**src/rtl/demux4_rr_dispatcher.sv**
```systemverilog
// Round-robin dispatcher in front of a 1-to-4 demux: holds one item and steers it
// to the next enabled channel, honouring per-channel back-pressure.
module demux4_rr_dispatcher #(
  parameter int DW = 8,
  parameter int CW = 16
) (
  input  logic          clk,
  input  logic          rst_n,
  input  logic          i_in_valid,
  output logic          o_in_ready,
  input  logic [DW-1:0] i_in_data,
  input  logic [3:0]    i_ch_en,
  output logic [1:0]    o_sel,
  output logic [DW-1:0] o_out_data,
  output logic [3:0]    o_out_valid,
  input  logic [3:0]    i_out_ready,
  output logic          o_busy,
  output logic [CW-1:0] o_xfer_cnt
);

  typedef enum logic {
    ST_EMPTY = 1'b0,
    ST_FULL  = 1'b1
  } state_t;

  state_t        r_state;
  logic [1:0]    r_ptr;
  logic [1:0]    r_sel;
  logic [DW-1:0] r_out_data;
  logic [CW-1:0] r_xfer_cnt;

  logic       w_any_en;
  logic       w_done;
  logic       w_accept;
  logic [1:0] w_search_base;
  logic [1:0] w_target;

  assign w_any_en = |i_ch_en;
  assign w_done   = (r_state == ST_FULL) && i_out_ready[r_sel];
  assign w_accept = i_in_valid && o_in_ready;

  // A back-to-back capture must start searching after the channel just served,
  // which is the same value ptr is about to take.
  assign w_search_base = (r_state == ST_FULL) ? (r_sel + 2'd1) : r_ptr;

  // Scan downwards so the nearest enabled channel to the base wins.
  always_comb begin
    w_target = w_search_base;
    for (int k = 3; k >= 0; k--) begin
      if (i_ch_en[w_search_base + 2'(k)]) begin
        w_target = w_search_base + 2'(k);
      end
    end
  end

  always_ff @(posedge clk or negedge rst_n) begin
    if (!rst_n) begin
      r_state    <= ST_EMPTY;
      r_ptr      <= 2'd0;
      r_sel      <= 2'd0;
      r_out_data <= '0;
      r_xfer_cnt <= '0;
    end else begin
      case (r_state)
        ST_EMPTY: begin
          if (w_accept) begin
            r_out_data <= i_in_data;
            r_sel      <= w_target;
            r_state    <= ST_FULL;
          end
        end
        ST_FULL: begin
          if (w_done) begin
            r_ptr      <= r_sel + 2'd1;
            r_xfer_cnt <= r_xfer_cnt + CW'(1);
            if (w_accept) begin
              r_out_data <= i_in_data;
              r_sel      <= w_target;
            end else begin
              r_state <= ST_EMPTY;
            end
          end
        end
        default: r_state <= ST_EMPTY;
      endcase
    end
  end

  // Readiness looks through to the consumer so a draining slot can refill in the same cycle.
  assign o_in_ready  = rst_n && w_any_en && ((r_state == ST_EMPTY) || w_done);
  assign o_sel       = r_sel;
  assign o_out_data  = r_out_data;
  assign o_out_valid = (r_state == ST_FULL) ? (4'b0001 << r_sel) : 4'b0000;
  assign o_busy      = (r_state == ST_FULL);
  assign o_xfer_cnt  = r_xfer_cnt;

endmodule

```
**config.mk**
```make
export PLATFORM = asap7
export DESIGN_NAME = demux4_rr_dispatcher
export DESIGN_NICKNAME = d
export VERILOG_FILES = /design/src/rtl/demux4_rr_dispatcher.sv
export SDC_FILE = /design/constraint.sdc
export NUM_CORES = 1
export LEC_CHECK = 0
export ABC_AREA = 1
export ABC_CLOCK_PERIOD_IN_PS = 390
export BUFFER_PORTS_ARGS = -buffer_cell BUFx2_ASAP7_75t_R
export CAP_MARGIN = 5
export CORE_ASPECT_RATIO = 0.8
export CORE_MARGIN = 1
export CORE_UTILIZATION = 45
export CORNER = BC
export DETAILED_ROUTE_END_ITERATION = 6
export PLACE_DENSITY = 0.74
export RECOVER_POWER = 100
export SYNTH_ARGS = -nofsm -noshare
export SYNTH_HDL_FRONTEND = slang
export SYNTH_SLANG_ARGS = --single-unit
```
**constraint.sdc**
```tcl
# times in ps, capacitances in fF
create_clock -name clk -period 390 [get_ports clk]
set_clock_uncertainty 20 [all_clocks]
set_input_delay 19.5 -clock clk [delete_from_list [all_inputs] [get_ports clk]]
set_output_delay 19.5 -clock clk [all_outputs]
set_load 1 [all_outputs]
```
==> results.md, run 1 <==
- Pwr/cell area: 17800 nW/um^2
- Number of CTS-inserted buffers: 5
- Xor-xnor portion of the synthesized cell area: 0.0830
- Post-synthesis compound-gate area fraction: 0.138
- Most frequent cells in the layout: BUFx2, INVx1, DFFASRHQNx1, TIEHIx1, NOR2x1
- Max-cap violation count: 0
- Final hold violations: 0
- HP Class: in -> async
- Vias: 2058
- CP Launch Type: register
- Total negative setup slack: 0 ps
- Max Clk Rate: 3320 MHz
- Status: finished clean
- Area share of fa/ha/maj cells after synthesis: 0
- Worst endpoint required time: 393 ps
- Vias/cell: 5.50
- Max-slew violation count: 0
- Syn Inst Count: 216
- Simple-gate portion of the synthesized area: 0.283
- Initial DRC Count: 34
- Peak VDD IR: 3230 uV
- Share of post-route cells with drive strength above 1: 0.376
- Total power draw: 654 uW
- Nets: 341
- Post-cts sizing count: 0
- Clock Pin Slew Worst Setup and Hold Paths: 19 ps
- Routed Antenna Nets: 0
- Mean cell area of the mapped netlist: 0.134 sq um
- GPL Wtd Cong: 0.528
- ANT cells: 0
- Final WL: 527 um
- IO buf count: 50
- Worst slew pin tran: 106 ps
- Fill count: 354
- Site Rows: 26
- Commonest non-fill, non-tap cell in the layout: BUFx2
- RSZ-0062 raised after global routing: false
- Max clock buf depth: 2
- Sink Count: 29
- Unique masters post-synth: 29
- Synth area leaders: DFFASRHQNx1, NOR2x1, XOR2x2
- Async SR Flop Fraction: 1.00
- Leakage: 18.6 nW
- Synth area leader: DFFASRHQNx1
- TritonCTS clock tree: done
- Die Ht: 9.18 um
- Die width: 11.0 um
- Yosys top cell area share: 0.379
- Top Ports: 51
- Combinational family with the most area after synthesis: simple AND/OR/NAND/NOR gates
- Largest net degree at the start of global routing: 30
- Crit path max fanout: 13
- Synthesized area: 29.0 sq um
- Yosys reg bits: 29
- Area grow syn2layout: 26.5%
- Mean routed wirelength per cell: 1.41 um
- Setup-failing EPs final: 0
- First-pass GRT wire length: 881 um
- Grt total ovfl: 0
- Ys flop type: DFFASRHQNx1
- Root Buffer: BUFx2
- Max transition margin: 0.670
- R2R depth: 8
- Vias in the first global route: 2018
- Worst-Skew Late Latency: 37 ps
- CORE AREA: 62.5 sq um
- Drt first pass iters: 3
- Initial Util: 0.463
- Sequential area share after synthesis: 0.379
- Detailed Place HPWL: 401 um
- Worst path arrival time: 304 ps
- Critical path type: reg -> reg
- Synth warn: 1
- Crit end category: register
- GRT Total Usage: 0.0679
- Minimum clock period: 301 ps
- Die Footprint: 101 sq um
- DRC violations left: 0
- H-tree depth: 2
- Tcrit/Tclk final: 0.773
-- logic make-up after synthesis --
| kind of cell | Yosys count |
|---|---|
| buffers and inverters | 52 |
| AO/OA/AOI/OAI | 38 |
| XOR/XNOR | 15 |
| flip-flops | 29 |
| AND/OR/NAND/NOR | 81 |
| other | 1 |
-- where the power goes --
part           leakage, nW  switching, mW  internal, mW
sequential            3.26         0.0405         0.148
clock                0.413         0.0368        0.0319
combinational         14.9          0.222         0.175
total                 18.6          0.299         0.355
-- Yosys cell counts (2+ instances only) --
cell type,count
OA21x2,2
AOI21x1,8
INVx3,2
BUFx6f,2
NOR3x1,5
OR4x1,3
NOR2x2,3
XOR2x2,14
AO21x1,15
INVx4,2
BUFx12f,2
NAND2x1,19
NOR2x1,26
DFFASRHQNx1,29
NAND2x2,8
INVx1,39
AND3x1,10
OAI21x1,11
AND2x2,5
INVx5,2
-- through the flow --
step	utilization	std cells	instance area [sq um]	hold slack (ps)	setup WS, ps
after CTS	0.590	374	36.9	2.49	93.1
after floorplan	-	244	30.2	-17.4	167
final	0.586	374	36.7	2.32	88.7
after detailed placement	0.548	339	34.3	18.0	95.3
after global placement	0.548	339	34.3	17.7	102
after global routing	0.586	374	36.7	3.16	77.1
-- worst paths after layout --
check / slack, ps / from / to
max in group asynchronous: 323 / rst_n / o_sel[1]$_DFFE_PN0P_
setup reg to reg: 89 / o_sel[0]$_DFFE_PN0P_ / o_xfer_cnt[3]$_DFFE_PN0P_
hold reg to reg: 22 / o_xfer_cnt[4]$_DFFE_PN0P_ / o_xfer_cnt[4]$_DFFE_PN0P_
hold / removal: 2 / rst_n / o_xfer_cnt[11]$_DFFE_PN0P_
min in group clk: 3 / i_ch_en[1] / o_sel[1]$_DFFE_PN0P_
setup / recovery: 89 / o_sel[0]$_DFFE_PN0P_ / o_xfer_cnt[3]$_DFFE_PN0P_
-- flip-flops by register name, summed over array words and instances (netlist names) --
signal      flops
o_out_data      8
o_sel           2
r_ptr           2
o_xfer_cnt     16
o_busy          1
-- cell type report --
type,count,area [sq um],area share
multi-input cells,134,14.4,0.394
clock buffers,7,0.612,0.0167
tie cells,29,1.27,0.0346
well taps,52,1.52,0.0414
inverters,45,2.14,0.0585
flip-flops and latches,29,11.0,0.300
repair buffers,78,5.69,0.155
-- per-layer routing --
metal	track usage	routed length (um)
M5	0.0251	21
M3	0.133	255
M4	0.0310	51
M6	0	0
M2	0.143	199
M7	0	0
-- worst max-delay path, stage by stage (launching register included) --
cell	delay, ps
DFFASRHQNx1	77
NAND2x1	27
OA22x2	22
NAND2x1	9
NAND2x1	48
NOR2x1	25
NAND2x1	18
NOR2x1	14
XOR2x2	26
-- what timing repair did --
item | in CTS | in global routing
hold buffers | 28 | 0
setup buffers | 0 | 0
endpoints found under the hold margin | 38 | 0
No activity file was read; power rests on OpenSTA's default activity.
==> run 2: changes to the inputs <==
--- a/config.mk
+++ b/config.mk
@@ -6,7 +6,7 @@
 export NUM_CORES = 1
 export LEC_CHECK = 0
 export ABC_AREA = 1
-export ABC_CLOCK_PERIOD_IN_PS = 390
+export ABC_CLOCK_PERIOD_IN_PS = 285
 export BUFFER_PORTS_ARGS = -buffer_cell BUFx2_ASAP7_75t_R
 export CAP_MARGIN = 5
 export CORE_ASPECT_RATIO = 0.8
==> constraint.sdc (replaced) <==
# times in ps, capacitances in fF
create_clock -name clk -period 285 [get_ports clk]
set_clock_uncertainty 20 [all_clocks]
set_input_delay 14.25 -clock clk [delete_from_list [all_inputs] [get_ports clk]]
set_output_delay 14.25 -clock clk [all_outputs]
set_load 1 [all_outputs]
==> results.md, run 2 (synthesis results as in run 1) <==
- Hold Crit Start: i_in_valid
- Initial Util: 0.463
- Peak VDD IR: 5180 uV
- Mean routed wirelength per cell: 1.40 um
- Tcrit/Tclk final: 0.930
- Largest net degree at the start of global routing: 30
- Top Ports: 51
- Area grow syn2layout: 28.6%
- DRC violations left: 0
- GRT Total Usage: 0.0689
- Critical R2R Launch: o_busy$_DFF_PN0_
- RSZ-0062 raised after global routing: false
- Routed Antenna Nets: 0
- Critical path type: reg -> reg
- Detailed Place HPWL: 407 um
- Number of CTS-inserted buffers: 5
- Final hold violations: 0
- Root Buffer: BUFx2
- GR Util M3: 0.135
- Max clock buf depth: 2
- Die Footprint: 101 sq um
- Clock Pin Slew Worst Setup and Hold Paths: 19 ps
- M2 Use GR: 0.146
- Vias/cell: 5.65
- Non-Filler Instances: 381
- Die width: 11.0 um
- Setup-failing EPs final: 0
- Total negative setup slack: 0 ps
- Worst path arrival time: 269 ps
- Crit path max fanout: 6
- Max-slew violation count: 0
- First-pass GRT wire length: 906 um
- Pwr/cell area: 24500 nW/um^2
- Most frequent cells in the layout: BUFx2, INVx1, DFFASRHQNx1, TIEHIx1, NOR2x1
- Post-cts sizing count: 0
- Vias in the first global route: 2086
- Sink Count: 29
- Worst-Skew Late Latency: 36 ps
- Nets: 348
- Grt total ovfl: 0
- DR WL M4: 50 um
- GPL Wtd Cong: 0.534
- CP Launch Type: register
- Max reg flops: 16
- H-tree depth: 2
- Max-cap violation count: 0
- M4 usage: 0.0334
- M3 WL post-DR: 265 um
- Commonest non-fill, non-tap cell in the layout: BUFx2
- Initial DRC Count: 29
- Vias: 2154
- Worst endpoint required time: 289 ps
- TritonCTS clock tree: done
- Crit end category: register
- Final WL: 534 um
- IO buf count: 50
- ANT cells: 0
- Die Ht: 9.18 um
- Worst slew pin tran: 96.3 ps
- Max Clk Rate: 3770 MHz
- Minimum clock period: 265 ps
- Site Rows: 26
- HP Class: in -> reg
- Max transition margin: 0.699
- Leakage: 19.2 nW
- CORE AREA: 62.5 sq um
- M2 Wirelength: 198 um
- Critical path startpoint: o_busy$_DFF_PN0_
- Status: finished clean
- Inst Count DP: 345
- Share of post-route cells with drive strength above 1: 0.392
- WHS: 2.99 ps
- Most used routing layer: M2
- Drt first pass iters: 4
==> run 2: cell types whose count changed in the layout (fill, tap and decap cells not counted), sizes merged <==
cell	change
BUF	+7
==> run 2: path summary, 6_finish.rpt <==
kind / endpoint / cells after the start / slack [ps]
max: o_sel[0]$_DFFE_PN0P_ / 10 / 20
min in group asynchronous: o_xfer_cnt[11]$_DFFE_PN0P_ / 4 / 9
min: o_sel[1]$_DFFE_PN0P_ / 5 / 3
max reg2reg: o_sel[0]$_DFFE_PN0P_ / 10 / 20
min reg2reg: o_xfer_cnt[4]$_DFFE_PN0P_ / 1 / 23
max in group asynchronous: o_out_data[4]$_DFFE_PN0P_ / 4 / 211
==> run 2: critical path, cell delays in order (launching register included) <==
cell	delay [ps]
DFFASRHQNx1	65
INVx1	37
NOR2x1	18
INVx1	16
OAI21x1	22
NOR2x1	13
OAI21x1	10
NAND2x1	12
OAI21x1	8
XOR2x2	20
AOI21x1	8
==> run 2: timing repair <==
item / CTS / global route
setup endpoints to repair: 0 / 0
endpoints found under the hold margin: 40 / 0
setup buffers: 0 / 0
hold buffers: 29 / 0
==> run 2: power breakdown <==
group	internal [mW]	leakage [nW]	switching (mW)
logic	0.250	15.5	0.316
clock network	0.0438	0.413	0.0517
registers	0.202	3.26	0.0506
total	0.496	19.2	0.419
==> run 2: per-layer routing <==
layer | share of wire | vias up
M6 | 0 | 0
M2 | 0.37 | 1152
M1 | - | 853
M4 | 0.094 | 34
M3 | 0.50 | 115
M7 | 0 | -
M5 | 0.037 | 0
==> run 2: through the flow <==
step | area (sq um) | util | power [mW] | worst slack, ps
after global placement | 34.8 | 0.556 | 0.822 | 29.3
after CTS | 37.5 | 0.600 | 0.930 | 22.9
after detailed placement | 34.8 | 0.556 | 0.827 | 26.8
after global routing | 37.3 | 0.596 | 0.953 | 10.1
final | 37.3 | 0.596 | 0.914 | 20.0
after floorplan | 30.2 | - | 0.748 | 62.3
==> run 2: area by class of cell <==
class	count	area (sq um)
tap	52	1.52
timing repair buffer	85	6.24
sequential	29	11.0
tie	29	1.27
multi-input combinational	134	14.5
clock buffer	7	0.612
fill	340	25.3
inverter	45	2.14
==> run 3: changes to the inputs <==
--- a/config.mk
+++ b/config.mk
@@ -14,7 +14,7 @@
 export CORE_UTILIZATION = 45
 export CORNER = BC
 export DETAILED_ROUTE_END_ITERATION = 6
-export PLACE_DENSITY = 0.74
+export PLACE_DENSITY_LB_ADDON = 0.25
 export RECOVER_POWER = 100
 export SYNTH_ARGS = -nofsm -noshare
 export SYNTH_HDL_FRONTEND = slang
==> results.md, run 3 (synthesis results as in run 1) <==
- Detailed Place HPWL: 416 um
- WHS: 5.70 ps
- Initial Util: 0.463
- R2R Path End: o_xfer_cnt[3]$_DFFE_PN0P_
- Reg-to-reg slack, setup: 14 ps
- Top Layer Used: M5
- Tcrit/Tclk final: 0.950
- Crit path max fanout: 7
- Vias in the first global route: 2081
- M2 Wirelength: 222 um
- Die Ht: 9.18 um
- Max clock buf depth: 2
- ANT cells: 0
- Minimum clock period: 271 ps
- Grt total ovfl: 0
- Vias/cell: 5.60
- Die Footprint: 101 sq um
- Root Buffer: BUFx2
- CP Launch Type: register
- Mean routed wirelength per cell: 1.43 um
- CORE AREA: 62.5 sq um
- Vias: 2135
- First-pass GRT wire length: 919 um
- Number of CTS-inserted buffers: 5
- TritonCTS clock tree: done
- H-tree depth: 2
- Top Ports: 51
- Drt first pass iters: 4
- Share of post-route cells with drive strength above 1: 0.395
- Peak VDD IR: 4930 uV
- Commonest non-fill, non-tap cell in the layout: BUFx2
- Final hold violations: 0
- RSZ-0062 raised after global routing: false
- DR WL M4: 48 um
- Total negative setup slack: 0 ps
- Pwr/cell area: 24500 nW/um^2
- Crit end category: register
- Routed Antenna Nets: 0
- Critical R2R Launch: o_sel[0]$_DFFE_PN0P_
- GRT Total Usage: 0.0696
- Final WL: 543 um
- Worst path arrival time: 273 ps
- R2R depth: 9
- GPL Wtd Cong: 0.526
- Initial DRC Count: 29
- Max transition margin: 0.713
- Worst-Skew Late Latency: 36 ps
- Area grow syn2layout: 28.8%
- DRC violations left: 0
- Critical path startpoint: o_sel[0]$_DFFE_PN0P_
- IO buf count: 50
- Worst slew pin tran: 91.9 ps
- M3 WL post-DR: 250 um
- Die width: 11.0 um
- Clock Pin Slew Worst Setup and Hold Paths: 20 ps
- Critical path type: reg -> reg
- Worst endpoint required time: 287 ps
- Nets: 348
- Sink Count: 29
- Most frequent cells in the layout: BUFx2, INVx1, DFFASRHQNx1, TIEHIx1, NOR2x1
- Status: finished clean
- Max Clk Rate: 3690 MHz
- Setup crit end: o_xfer_cnt[3]$_DFFE_PN0P_
- Max-slew violation count: 0
- Largest net degree at the start of global routing: 30
- Site Rows: 26
- Leakage: 19.2 nW
- Setup-failing EPs final: 0
- Max reg flops: 16
- HP Class: in -> reg
- Max-cap violation count: 0
run 3: cell types whose count changed in the layout (fill, tap and decap cells not counted):
cell,before,now
INVx1,41,40
INVx5,1,2
INVx4,2,1
INVx3,1,2
run 3: worst min path at each step:
stage	startpoint	end	slack, ps	cells after the start
global placement	i_in_data[5]	o_out_data[5]$_DFFE_PN0P_	18	3
finish	i_in_valid	o_sel[0]$_DFFE_PN0P_	6	5
CTS	rst_n	o_xfer_cnt[5]$_DFFE_PN0P_	2	4
global route	i_out_ready[0]	o_busy$_DFF_PN0_	6	6
floorplan	rst_n	o_busy$_DFF_PN0_	-23	0
detailed placement	i_in_data[4]	o_out_data[4]$_DFFE_PN0P_	19	3
run 3: layout make-up:
cell class	instances	area, sq um
well taps	52	1.52
tie cells	29	1.27
multi-input cells	134	14.5
repair buffers	85	6.24
fillers	359	25.2
flip-flops and latches	29	11.0
clock buffers	7	0.612
inverters	45	2.19
run 3: metal layers:
layer  global-route usage  up-vias
M7                      0        -
M6                      0        0
M5                 0.0247        0
M4                 0.0278       30
M3                  0.129      105
M2                  0.159     1147
M1                      -      853
run 3: critical path, stage by stage (launching register included):
cell	delay, ps
DFFASRHQNx1	64
BUFx3	27
OAI21x1	10
AO21x1	16
NAND2x2	8
NAND2x1	30
NOR2x1	20
NAND2x1	16
NOR2x1	14
XOR2x2	27
run 3: per-stage QoR:
| stage | worst slack (ps) | instance area (sq um) | std cells | utilization | total power [mW] |
|---|---|---|---|---|---|
| after CTS | 16.6 | 37.5 | 381 | 0.600 | 0.929 |
| after floorplan | 62.3 | 30.2 | 244 | - | 0.748 |
| final | 14.3 | 37.3 | 381 | 0.597 | 0.915 |
| after global placement | 32.5 | 34.8 | 345 | 0.556 | 0.825 |
| after global routing | 4.78 | 37.3 | 381 | 0.597 | 0.953 |
| after detailed placement | 30.0 | 34.8 | 345 | 0.556 | 0.826 |
run 3: repair_timing:
item / 4_1_cts / 5_1_grt
endpoints found under the hold margin: 40 / 0
setup buffers: 0 / 0
resized for setup: 0 / 0
hold buffers: 29 / 0
run 3: where the power goes:
group | total (mW) | internal [mW] | switching [mW]
registers | 0.253 | 0.202 | 0.0506
logic | 0.569 | 0.251 | 0.318
clock network | 0.0932 | 0.0437 | 0.0495
